### config.mk
export PLATFORM = asap7
export DESIGN_NAME = pipe_stage_reg
export DESIGN_NICKNAME = d
export VERILOG_FILES = /design/src/rtl/pipe_stage_reg.sv
export SDC_FILE = /design/constraint.sdc
export NUM_CORES = 1
export LEC_CHECK = 0
export BUFFER_PORTS_ARGS = -buffer_cell BUFx2_ASAP7_75t_R
export CORE_UTILIZATION = 55
export CORNER = TC
export CTS_CLUSTER_DIAMETER = 8
export DETAILED_ROUTE_END_ITERATION = 12
export PLACE_DENSITY_LB_ADDON = 0.1
export SYNTH_ARGS = -nofsm -noshare
export SYNTH_HDL_FRONTEND = slang
export SYNTH_SLANG_ARGS = --single-unit
### constraint.sdc
# times in ps, capacitances in fF
create_clock -name clk_i -period 510 [get_ports clk_i]
set_clock_uncertainty 10 [all_clocks]
set_input_delay 76.5 -clock clk_i [delete_from_list [all_inputs] [get_ports clk_i]]
set_output_delay 76.5 -clock clk_i [all_outputs]
set_load 0.5 [all_outputs]
### src/rtl/pipe_stage_reg.sv
// rtl/pipe_stage_reg.sv - inter-stage pipeline register with valid/ready handshake and optional skid entry
module pipe_stage_reg #(
    parameter int WB_W   = 2,
    parameter int DATA_W = 32,
    parameter int RD_W   = 5,
    parameter int SKID   = 1
) (
    input  logic              clk_i,
    input  logic              rst_n_i,
    input  logic              flush_i,
    input  logic              valid_i,
    output logic              ready_o,
    input  logic [WB_W-1:0]   WB_i,
    input  logic [DATA_W-1:0] addr_i,
    input  logic [DATA_W-1:0] data_i,
    input  logic [RD_W-1:0]   rd_i,
    output logic              valid_o,
    input  logic              ready_i,
    output logic [WB_W-1:0]   WB_o,
    output logic [DATA_W-1:0] addr_o,
    output logic [DATA_W-1:0] data_o,
    output logic [RD_W-1:0]   rd_o,
    output logic [1:0]        count_o
);

    // Payload is handled as one flat word so main/skid moves are single assignments.
    localparam int PL_W = WB_W + 2 * DATA_W + RD_W;

    // State encoding equals the number of held entries, so count_o is the state register.
    localparam logic [1:0] ST_EMPTY = 2'd0;
    localparam logic [1:0] ST_ONE   = 2'd1;
    localparam logic [1:0] ST_TWO   = 2'd2;

    logic [1:0]      state_q, state_d;
    logic [PL_W-1:0] main_q, main_d;
    logic [PL_W-1:0] skid_q, skid_d;
    logic            valid_q, valid_d;
    logic            ready_q, ready_d;

    logic [PL_W-1:0] in_pl;
    logic            in_fire;
    logic            out_fire;

    assign in_pl    = {WB_i, addr_i, data_i, rd_i};
    assign in_fire  = valid_i & ready_o;
    assign out_fire = valid_q & ready_i;

    // Upstream ready: a flop with the skid entry, otherwise passes downstream ready through.
    generate
        if (SKID != 0) begin : g_ready_reg
            assign ready_o = ready_q;
        end else begin : g_ready_comb
            assign ready_o = ~valid_q | ready_i;
        end
    endgenerate

    // Next-state and payload movement for the EMPTY/ONE/TWO occupancy machine.
    always_comb begin
        state_d = state_q;
        main_d  = main_q;
        skid_d  = skid_q;
        case (state_q)
            ST_EMPTY: begin
                if (in_fire) begin
                    main_d  = in_pl;
                    state_d = ST_ONE;
                end
            end
            ST_ONE: begin
                if (in_fire && out_fire) begin
                    // Output consumed and replaced in the same cycle: full throughput.
                    main_d = in_pl;
                end else if (in_fire && (SKID != 0)) begin
                    // Downstream stalled: park the new entry behind the output one.
                    skid_d  = in_pl;
                    state_d = ST_TWO;
                end else if (out_fire) begin
                    // Clearing main keeps the payload outputs zero while invalid.
                    main_d  = '0;
                    state_d = ST_EMPTY;
                end
            end
            ST_TWO: begin
                if (out_fire) begin
                    main_d  = skid_q;
                    skid_d  = '0;
                    state_d = ST_ONE;
                end
            end
            default: begin
                main_d  = '0;
                skid_d  = '0;
                state_d = ST_EMPTY;
            end
        endcase
        valid_d = (state_d != ST_EMPTY);
        ready_d = (state_d != ST_TWO);
    end

    // State update: reset and flush both return to an empty, all-zero stage.
    always_ff @(posedge clk_i) begin
        if (!rst_n_i) begin
            state_q <= ST_EMPTY;
            main_q  <= '0;
            skid_q  <= '0;
            valid_q <= 1'b0;
            ready_q <= 1'b1;
        end else if (flush_i) begin
            state_q <= ST_EMPTY;
            main_q  <= '0;
            skid_q  <= '0;
            valid_q <= 1'b0;
            ready_q <= 1'b1;
        end else begin
            state_q <= state_d;
            main_q  <= main_d;
            skid_q  <= skid_d;
            valid_q <= valid_d;
            ready_q <= ready_d;
        end
    end

    assign valid_o = valid_q;
    assign count_o = state_q;
    assign {WB_o, addr_o, data_o, rd_o} = main_q;

endmodule
==> metrics, run 1 <==
Core Area=around 200 um2; Avg Vias per Cell=8.50; Site Rows=52; global-route wire length before repair=around 4.2 mm; area delta synth->final=11.0%; dpl cell area=approximately 120 um2; Commonest cells post-synth=AO21x1 (147), DFFHQNx1 (146), BUFx2 (88); RSZ-0062 raised after global routing=false; violated checks=slew limit; Synth async-reset ratio=0%; Sw Ratio=about a quarter; Max FO, Critical Path=roughly 140; Slew HR=-25.5%; number of global-route vias before repair=8383; clk sinks=146; Final period util=between 90% and 100%; Final setup viols=0; H-tree depth=4; cts repair resizes=0; antenna-violating nets left=0; syn_nets=between 900 and 1000; final instance area=approximately 130 um2; Max-Cap Viols=0; Synth Instances=852; Pwr Total=approximately 0.86 mW; largest cells by area after synthesis=DFFHQNx1 (38%), AOI221x1 (13%), AO21x1 (11%); total grt overflow=0; Starting Density=approximately 56%; DR WL/cell=2.54 um; Worst-path clk slew=~17 ps; synthesized cell area=between 100 and 150 um2; Max Fclk=about 2.0 GHz; ratio of cells with drive above 1 in the final layout=between 20 and 30%; #FFs+latches synth=146; combinational power share=around 16%; top_reg_cell synth=DFFHQNx1; CTS Buffer Depth=2; port buffer count=150; syn_area_per_cell=0.133 um2; cts hold-fix bufs=0; CTS tree=done; Syn. warnings=1; Hold Fails Final Rpt=0; pwr/cell area=6820 nW/um2; TritonRoute pass-1 iters=4; switching power=0.217 mW; GPL Wtd Cong=0.558; most common cell in the netlist=AO21x1; Hold Path Class=in2reg; critical path class=reg2out; Die X=roughly 16 um; status=finished, violations left; DR iter-0 viols=roughly 320; Total Wirelength=approximately 2.6 mm; Int Pwr=roughly 0.64 mW; CP Data Arrival Time=roughly 410 ps; via count=8869; Leak Pwr=99.9 nW; Final #Nets=1002; Yosys top cell by area=DFFHQNx1; clock share of power=roughly two fifths; total CTS buffers=17; Placed Instances=1011; Max IR drop VDD=~2.6 mV; Distinct cells, synth=22; post-synth top area share=37.6%; antenna cells=0; Post-Place Setup Slack=143 ps; Flop pwr share=~43%; Critical Path Start Type=flip-flop; CTS root buffer=BUFx4; io pins=151; Least-Margin Pin Slew=between 400 and 500 ps; post-CTS setup buffer count=0; Clock Latency Late Sink=approximately 84 ps; chip height=16.3 um; Tmin final=about 500 ps; setup ws final=9.14 ps; CP required=about 420 ps; GRT Resource Usage Total=between 10% and 20%; largest net degree at the start of global routing=around 150; Die Area=267 um2; # DRC=0; Post-DP HPWL=approximately 1.5 mm; sequential area share after synthesis=37.6%; final setup TNS=0 ps; Final Slew Violations=roughly 70; Setup crit end kind=output port; Finished Layout Cells=~1000
## flip-flops by register name, indices dropped and copies added (netlist names)
name     cells
main_q      71
skid_q      71
valid_o      1
count_o      2
ready_o      1
## path summary, 6_finish.rpt
kind | from | endpoint | slack [ps] | cells after the start
min | data_i[1] | main_q[6] | 23 | 4
min reg2reg | main_q[60] | main_q[60] | 51 | 1
max reg2reg | count_o[0] | skid_q[4] | 115 | 4
max | count_o[0] | count_o[0] | 9 | 3
## power groups by stage
| stage | Clock (mW) | Combinational, mW | Sequential [mW] |
|---|---|---|---|
| final | 0.357 | 0.133 | 0.367 |
| after global routing | 0.370 | 0.139 | 0.367 |
| after CTS | 0.359 | 0.132 | 0.367 |
| after detailed placement | 0 | 0.132 | 0.377 |
| after global placement | 0 | 0.130 | 0.377 |
| after floorplan | 0 | 0.106 | 0.375 |
## kinds of logic after synthesis
logic type | share of synthesized area (%)
and+or+nand+nor | 19.1
AOI/OAI and AO/OA | 32.1
xor gates and xnor gates | 0.296
buffers and inverters | 10.8
DFF | 37.6
## per-layer routing
metal	GRT usage, %	vias to the layer above	wire [um]
M7	0	-	0
M6	0	0	0
M5	4.20	0	117
M4	3.10	114	261
M3	24.0	654	1310
M2	26.5	4846	953
M1	-	3255	-
## through the flow
step                hold WS [ps]  util (%)
finish                      23.1      62.5
global route                19.6      62.5
CTS                         21.5      62.5
detailed placement          50.6      59.6
global placement            51.0      59.6
floorplan                   48.8         -
## worst max-delay path, stage by stage, from the launching register on
cell and delay, ps:
DFFHQNx1 88, INVx3 17, BUFx6f 39, BUFx2 71
## layout make-up
class,count,area (um2)
clock inverters,4,0.292
flip-flops and latches,146,42.6
repair buffers,163,12.3
well taps,104,3.03
multi-input cells,519,58.3
inverters,79,3.51
clock buffers,28,5.51
fillers,1036,75.3
## cell usage in the layout, fill, tap and decap left out, drive strengths merged
cell type	Yosys	layout
OA211	72	72
AOI221	71	71
DFFHQN	146	146
AO221	1	1
BUF	108	191
NAND2	76	76
AOI21	1	1
OR4	2	2
NOR2	71	71
AND5	71	71
OA21	2	2
AND3	1	1
AND2	1	1
AO21	147	147
OAI21	1	1
XOR2	1	1
XNOR2	1	1
INV	79	83
No activity file was read; power rests on OpenSTA's default activity.
==> run 2, diff against run 1 <==
CORE_UTILIZATION = 50   (was 55)
REMOVE_ABC_BUFFERS = 1   (was default)
==> metrics, run 2 (synthesis gave the netlist of run 1 again) <==
status=completed (was finished, violations left); GPL Wtd Cong=0.536 (was 0.558); Post-DP HPWL=1.53 mm (was 1.48 mm); io pins=151 (unchanged); Fillers=1134 (was 1036); via count=8751 (was 8869); antenna cells=0 (unchanged); CTS root buffer=BUFx4 (unchanged); TritonRoute pass-1 iters=4 (unchanged); GRT Resource Usage Total=11.1% (was 11.9%); critical path class=reg2reg (was reg2out); Die Area=290 um2 (was 267 um2); Critical Path Start Type=flip-flop (unchanged); # DRC=0 (unchanged); pwr/cell area=6730 nW/um2 (was 6820 nW/um2); Pwr Total=0.849 mW (was 0.857 mW); Setup crit end kind=flip-flop (was output port); Max Fclk=2.68 GHz (was 2.00 GHz); CTS tree=done (unchanged); clk sinks=146 (unchanged); Worst R2R Setup Slack=136 ps (was 115 ps); CTS Buffer Depth=2 (unchanged); Least-Margin Pin Slew=281 ps (was 402 ps); global-route wire length before repair=4.17 mm (was 4.16 mm); Post-Place Setup Slack=152 ps (was 143 ps); total grt overflow=0 (unchanged); CP required=571 ps (was 424 ps); Max-Cap Viols=0 (unchanged); most common cell after layout, fill and taps aside=BUFx2 (unchanged); largest net degree at the start of global routing=107 (was 145); setup ws final=136 ps (was 9.14 ps); chip height=17.0 um (was 16.3 um); Final #Nets=1006 (was 1002); r2r startpoint=count_o[0] (unchanged); Finished Layout Cells=1053 (was 1043); Critical R2R Capture=main_q[64] (was skid_q[4]); RSZ-0062 raised after global routing=false (unchanged); Hold Fails Final Rpt=0 (unchanged); CP Data Arrival Time=434 ps (was 414 ps); number of global-route vias before repair=8473 (was 8383); Max IR drop VDD=2.42 mV (was 2.58 mV); H-tree depth=4 (unchanged); ratio of cells with drive above 1 in the final layout=30.0% (was 29.7%); Core Area=223 um2 (was 201 um2); cts hold-fix bufs=0 (unchanged); Register-to-Register Path Depth=5 (was 4); CP peak stage delay=86 ps (was 88 ps); Avg Vias per Cell=8.31 (was 8.50); Final Slew Violations=0 (was 71); port buffer count=150 (unchanged); final setup TNS=0 ps (unchanged); Critical-path top delay cell=DFFHQNx1 (unchanged); Tmin final=374 ps (was 501 ps); Worst-path clk slew=16 ps (was 17 ps); Placed Instances=1021 (was 1011); Worst setup startpoint=count_o[0] (unchanged); DR iter-0 viols=225 (was 317); Site Rows=55 (was 52); Slew HR=12.3% (was -25.5%); Crit path depth=5 (was 3); Final setup viols=0 (unchanged); cts repair resizes=0 (unchanged); Crit path max-delay family=compound AO/OA/AOI/OAI gates (was buffers and inverters); antenna-violating nets left=0 (unchanged); total CTS buffers=17 (unchanged); Worst Path Buf+Inv=1 (was 3); area delta synth->final=11.5% (was 11.0%); crit path cell chain=XNOR2x1, AO21x2, NAND2x2, BUFx3, AOI221x1 (was INVx3, BUFx6f, BUFx2); Max FO, Critical Path=40 (was 143); post-CTS setup buffer count=0 (unchanged); Clock Latency Late Sink=84 ps (about the same); Leak Pwr=101 nW (was 99.9 nW); most frequent cells in the layout=BUFx2 (150), AO21x1 (145), DFFHQNx1 (145) (was BUFx2 (151), AO21x1 (145), DFFHQNx1 (145)); Die X=17.0 um (was 16.3 um); Total Wirelength=2.67 mm (was 2.65 mm); Worst Setup EP=main_q[64] (was count_o[0]); Starting Density=50.7% (was 56.3%); Hold Path Class=in2reg (unchanged); Final period util=73.2% (was 98.2%); DR WL/cell=2.53 um (was 2.54 um)
## run 2: routing by layer
| metal | global-route usage [%] | wire, um | part of all wire [%] |
|---|---|---|---|
| M7 | 0 | 0 | 0 |
| M6 | 0 | 0 | 0 |
| M5 | 2.84 | 87 | 3.3 |
| M4 | 3.53 | 266 | 10 |
| M3 | 22.7 | 1300 | 49 |
| M2 | 24.7 | 1010 | 38 |
## run 2: per-stage QoR
stage / cell area [um2] / utilization (%) / hold WS (ps)
6_report: 126 / 56.6 / 21.6
5_1_grt: 126 / 56.6 / 17.6
4_1_cts: 126 / 56.6 / 19.2
3_5_place_dp: 120 / 54.0 / 50.4
3_3_place_gp: 120 / 54.0 / 50.6
2_1_floorplan: 104 / - / 49.0
## run 2: power breakdown
group | total (mW) | leakage (nW) | switching [mW] | internal (mW)
registers | 0.366 | 32.4 | 0.00876 | 0.357
clock network | 0.349 | 8.19 | 0.142 | 0.207
logic | 0.133 | 60.0 | 0.0745 | 0.0589
## run 2: layout make-up
cell class | instances | area [um2] | area share (%)
Inverter | 79 | 3.51 | 2.79
Multi-Input combinational cell | 519 | 58.3 | 46.3
Sequential cell | 146 | 42.6 | 33.8
Clock inverter | 9 | 0.744 | 0.590
Timing Repair Buffer | 167 | 12.8 | 10.2
Tap cell | 110 | 3.21 | 2.54
Clock buffer | 23 | 4.88 | 3.87
## run 2: how the worst min path moves through the flow
stage | start | depth (start not counted) | endpoint
after global routing | ready_i | 2 | ready_o
final | ready_i | 2 | ready_o
after global placement | main_q[40] | 1 | main_q[40]
after CTS | ready_i | 2 | ready_o
after detailed placement | main_q[18] | 1 | main_q[18]
after floorplan | main_q[0] | 1 | main_q[0]
## run 2: worst reg2reg max path, stage by stage (launching register included)
cell      delay (ps)
DFFHQNx1          86
XNOR2x1           36
AO21x2            69
NAND2x2           40
BUFx3             71
AOI221x1          48
==> run 3, diff against run 2 <==
ABC_AREA = 1   (was default)
clock period = 374 ps   (was 510 ps; I/O delays follow)
==> metrics, run 3 <==
DR WL/cell=1.95 um (was 2.53 um); Placed Instances=1416 (was 1021); Die X=19.4 um (was 17.0 um); total CTS buffers=17 (unchanged); Die Area=376 um2 (was 290 um2); Distinct cells, synth=24 (was 22); Final #Nets=1452 (was 1006); CP Data Arrival Time=285 ps (was 434 ps); most common cell in the netlist=INVx1 (was AO21x1); Final Slew Violations=0 (unchanged); clk sinks=146 (unchanged); port buffer count=150 (unchanged); critical path class=reg2out (was reg2reg); crit path cell chain=INVx2, BUFx6f, BUFx2 (was XNOR2x1, AO21x2, NAND2x2, BUFx3, AOI221x1); combinational power share=24.2% (was 15.7%); Critical-path top delay cell=DFFHQNx1 (unchanged); Critical Path Start Type=flip-flop (unchanged); Final setup viols=0 (unchanged); Finished Layout Cells=1517 (was 1053); Max Fclk=about 2.8 GHz; Total Wirelength=2.95 mm (was 2.67 mm); Clock Latency Late Sink=88 ps (was 84 ps); CTS Buffer Depth=2 (unchanged); chip height=19.4 um (was 17.0 um); post-synth top area share=28.2% (was 37.6%); GPL Wtd Cong=0.525 (was 0.536); Synth async-reset ratio=0% (unchanged); Commonest cells post-synth=INVx1 (219), DFFHQNx1 (146), OAI21x1 (144) (was AO21x1 (147), DFFHQNx1 (146), BUFx2 (88)); Setup crit end kind=output port (was flip-flop); syn_area_per_cell=0.125 um2 (was 0.133 um2); GRT Resource Usage Total=9.83% (was 11.1%); post-CTS setup buffer count=0 (unchanged); Final Util=56.6% (about the same); Pwr Total=1.25 mW (was 0.849 mW); Int Pwr=0.851 mW (was 0.623 mW); Tmin final=between 300 and 400 ps; Final period util=a little over nine tenths; TritonRoute pass-1 iters=4 (unchanged); Syn. warnings=1 (unchanged); DR iter-0 viols=141 (was 225); switching power=0.403 mW (was 0.225 mW); Avg Vias per Cell=6.73 (was 8.31); Synth Instances=1210 (was 852); total grt overflow=0 (unchanged); ratio of cells with drive above 1 in the final layout=26.8% (was 30.0%); CP peak stage delay=74 ps (was 86 ps); Max FO, Critical Path=56 (was 40); dpl cell area=159 um2 (was 120 um2); pwr/cell area=7390 nW/um2 (was 6730 nW/um2); Least-Margin Pin Slew=188 ps (was 281 ps); number of global-route vias before repair=9780 (was 8473); clock share of power=37.0% (was 41.2%); final instance area=170 um2 (was 126 um2); CP required=308 ps (was 571 ps); antenna-violating nets left=0 (unchanged); status=completed (unchanged); RSZ-0062 raised after global routing=false (unchanged); #FFs+latches synth=146 (unchanged); Sw Ratio=32.2% (was 26.6%); largest net degree at the start of global routing=72 (was 107); Max IR drop VDD=2.85 mV (was 2.42 mV); # DRC=0 (unchanged); most frequent cells in the layout=BUFx2 (221), INVx1 (217), DFFHQNx1 (145) (was BUFx2 (150), AO21x1 (145), DFFHQNx1 (145)); CTS root buffer=BUFx4 (unchanged); synthesized cell area=151 um2 (was 113 um2); via count=10216 (was 8751); io pins=151 (unchanged); Post-DP HPWL=1.94 mm (was 1.53 mm); global-route wire length before repair=4.84 mm (was 4.17 mm); Slew HR=41.3% (was 12.3%); Hold Fails Final Rpt=0 (unchanged); area delta synth->final=12.2% (was 11.5%); Worst-path clk slew=16 ps (about the same); Max-Cap Viols=0 (unchanged); largest cells by area after synthesis=DFFHQNx1 (28%), NAND3x1 (15%), OAI21x1 (11%) (was DFFHQNx1 (38%), AOI221x1 (13%), AO21x1 (11%)); top_reg_cell synth=DFFHQNx1 (unchanged); Site Rows=64 (was 55); Hold Path Class=in2reg (unchanged); Starting Density=50.5% (was 50.7%); Flop pwr share=38.9% (was 43.1%); most common cell after layout, fill and taps aside=BUFx2 (unchanged); H-tree depth=4 (unchanged); sequential area share after synthesis=28.2% (was 37.6%); antenna cells=0 (unchanged); Yosys top cell by area=DFFHQNx1 (unchanged); Core Area=300 um2 (was 223 um2); Leak Pwr=135 nW (was 101 nW); CTS tree=done (unchanged)
-- run 3: path summary, 6_finish.rpt --
| path | start | end | slack [ps] | cells past startpoint |
|---|---|---|---|---|
| setup / recovery | count_o[0] | count_o[0] | 23 | 3 |
| hold reg to reg | skid_q[32] | skid_q[32] | 55 | 3 |
| setup reg to reg | count_o[1] | main_q[44] | 41 | 6 |
| hold / removal | addr_i[3] | main_q[40] | 3 | 5 |
-- run 3: cell families after synthesis --
| kind of cell | synth area share (%) |
|---|---|
| AO/OA/AOI/OAI | 22.3 |
| XOR/XNOR | 0.106 |
| adder cells (fa/ha/maj) | 0.0868 |
| buffers and inverters | 13.9 |
| flip-flops | 28.2 |
| AND/OR/NAND/NOR | 35.4 |
-- run 3: worst max-delay path: cells and delay by family, from the launching register on --
| family | cells | cell delay (ps) |
|---|---|---|
| flip-flops | 1 | 74 |
| buffers and inverters | 3 | 113 |
-- run 3: stage by stage --
step | setup slack (ps) | setup TNS (ps) | hold slack [ps]
after floorplan | -754 | -81796 | 53.7
after global routing | 9.32 | 0 | 0.355
final | 23.0 | 0 | 3.08
after global placement | 59.2 | 0 | 54.4
after detailed placement | 59.2 | 0 | 54.9
after CTS | 6.52 | 0 | 0.00298
-- run 3: routing by layer --
metal | vias to the layer above | track usage [%] | wire length, um
M7 | - | 0 | 0
M6 | 0 | 0 | 0
M5 | 0 | 2.58 | 95
M4 | 97 | 2.54 | 184
M3 | 411 | 20.1 | 1460
M2 | 5559 | 22.5 | 1210
M1 | 4149 | - | -
-- run 3: power by group through the flow --
stage	Combinational (mW)	Sequential, mW	Clock, mW
2_1_floorplan	0.244	0.504	0
3_3_place_gp	0.293	0.503	0
3_5_place_dp	0.292	0.503	0
4_1_cts	0.304	0.488	0.469
5_1_grt	0.318	0.487	0.484
6_report	0.303	0.488	0.464
-- run 3: what timing repair did --
| action | CTS | global route |
|---|---|---|
| endpoints found under the hold margin | 62 | 7 |
| endpoints found under the setup margin | 1 | 1 |
| gates resized for setup | 2 | 2 |
| hold buffers | 62 | 7 |
| pin swaps | 0 | 0 |
-- run 3: final cells by class --
cell class,instances,area (um2)
clock buffers,22,4.51
clock inverters,10,0.860
fillers,1677,130
inverters,224,9.99
multi-input cells,734,87.6
flip-flops and latches,146,42.6
well taps,128,3.73
repair buffers,253,20.3
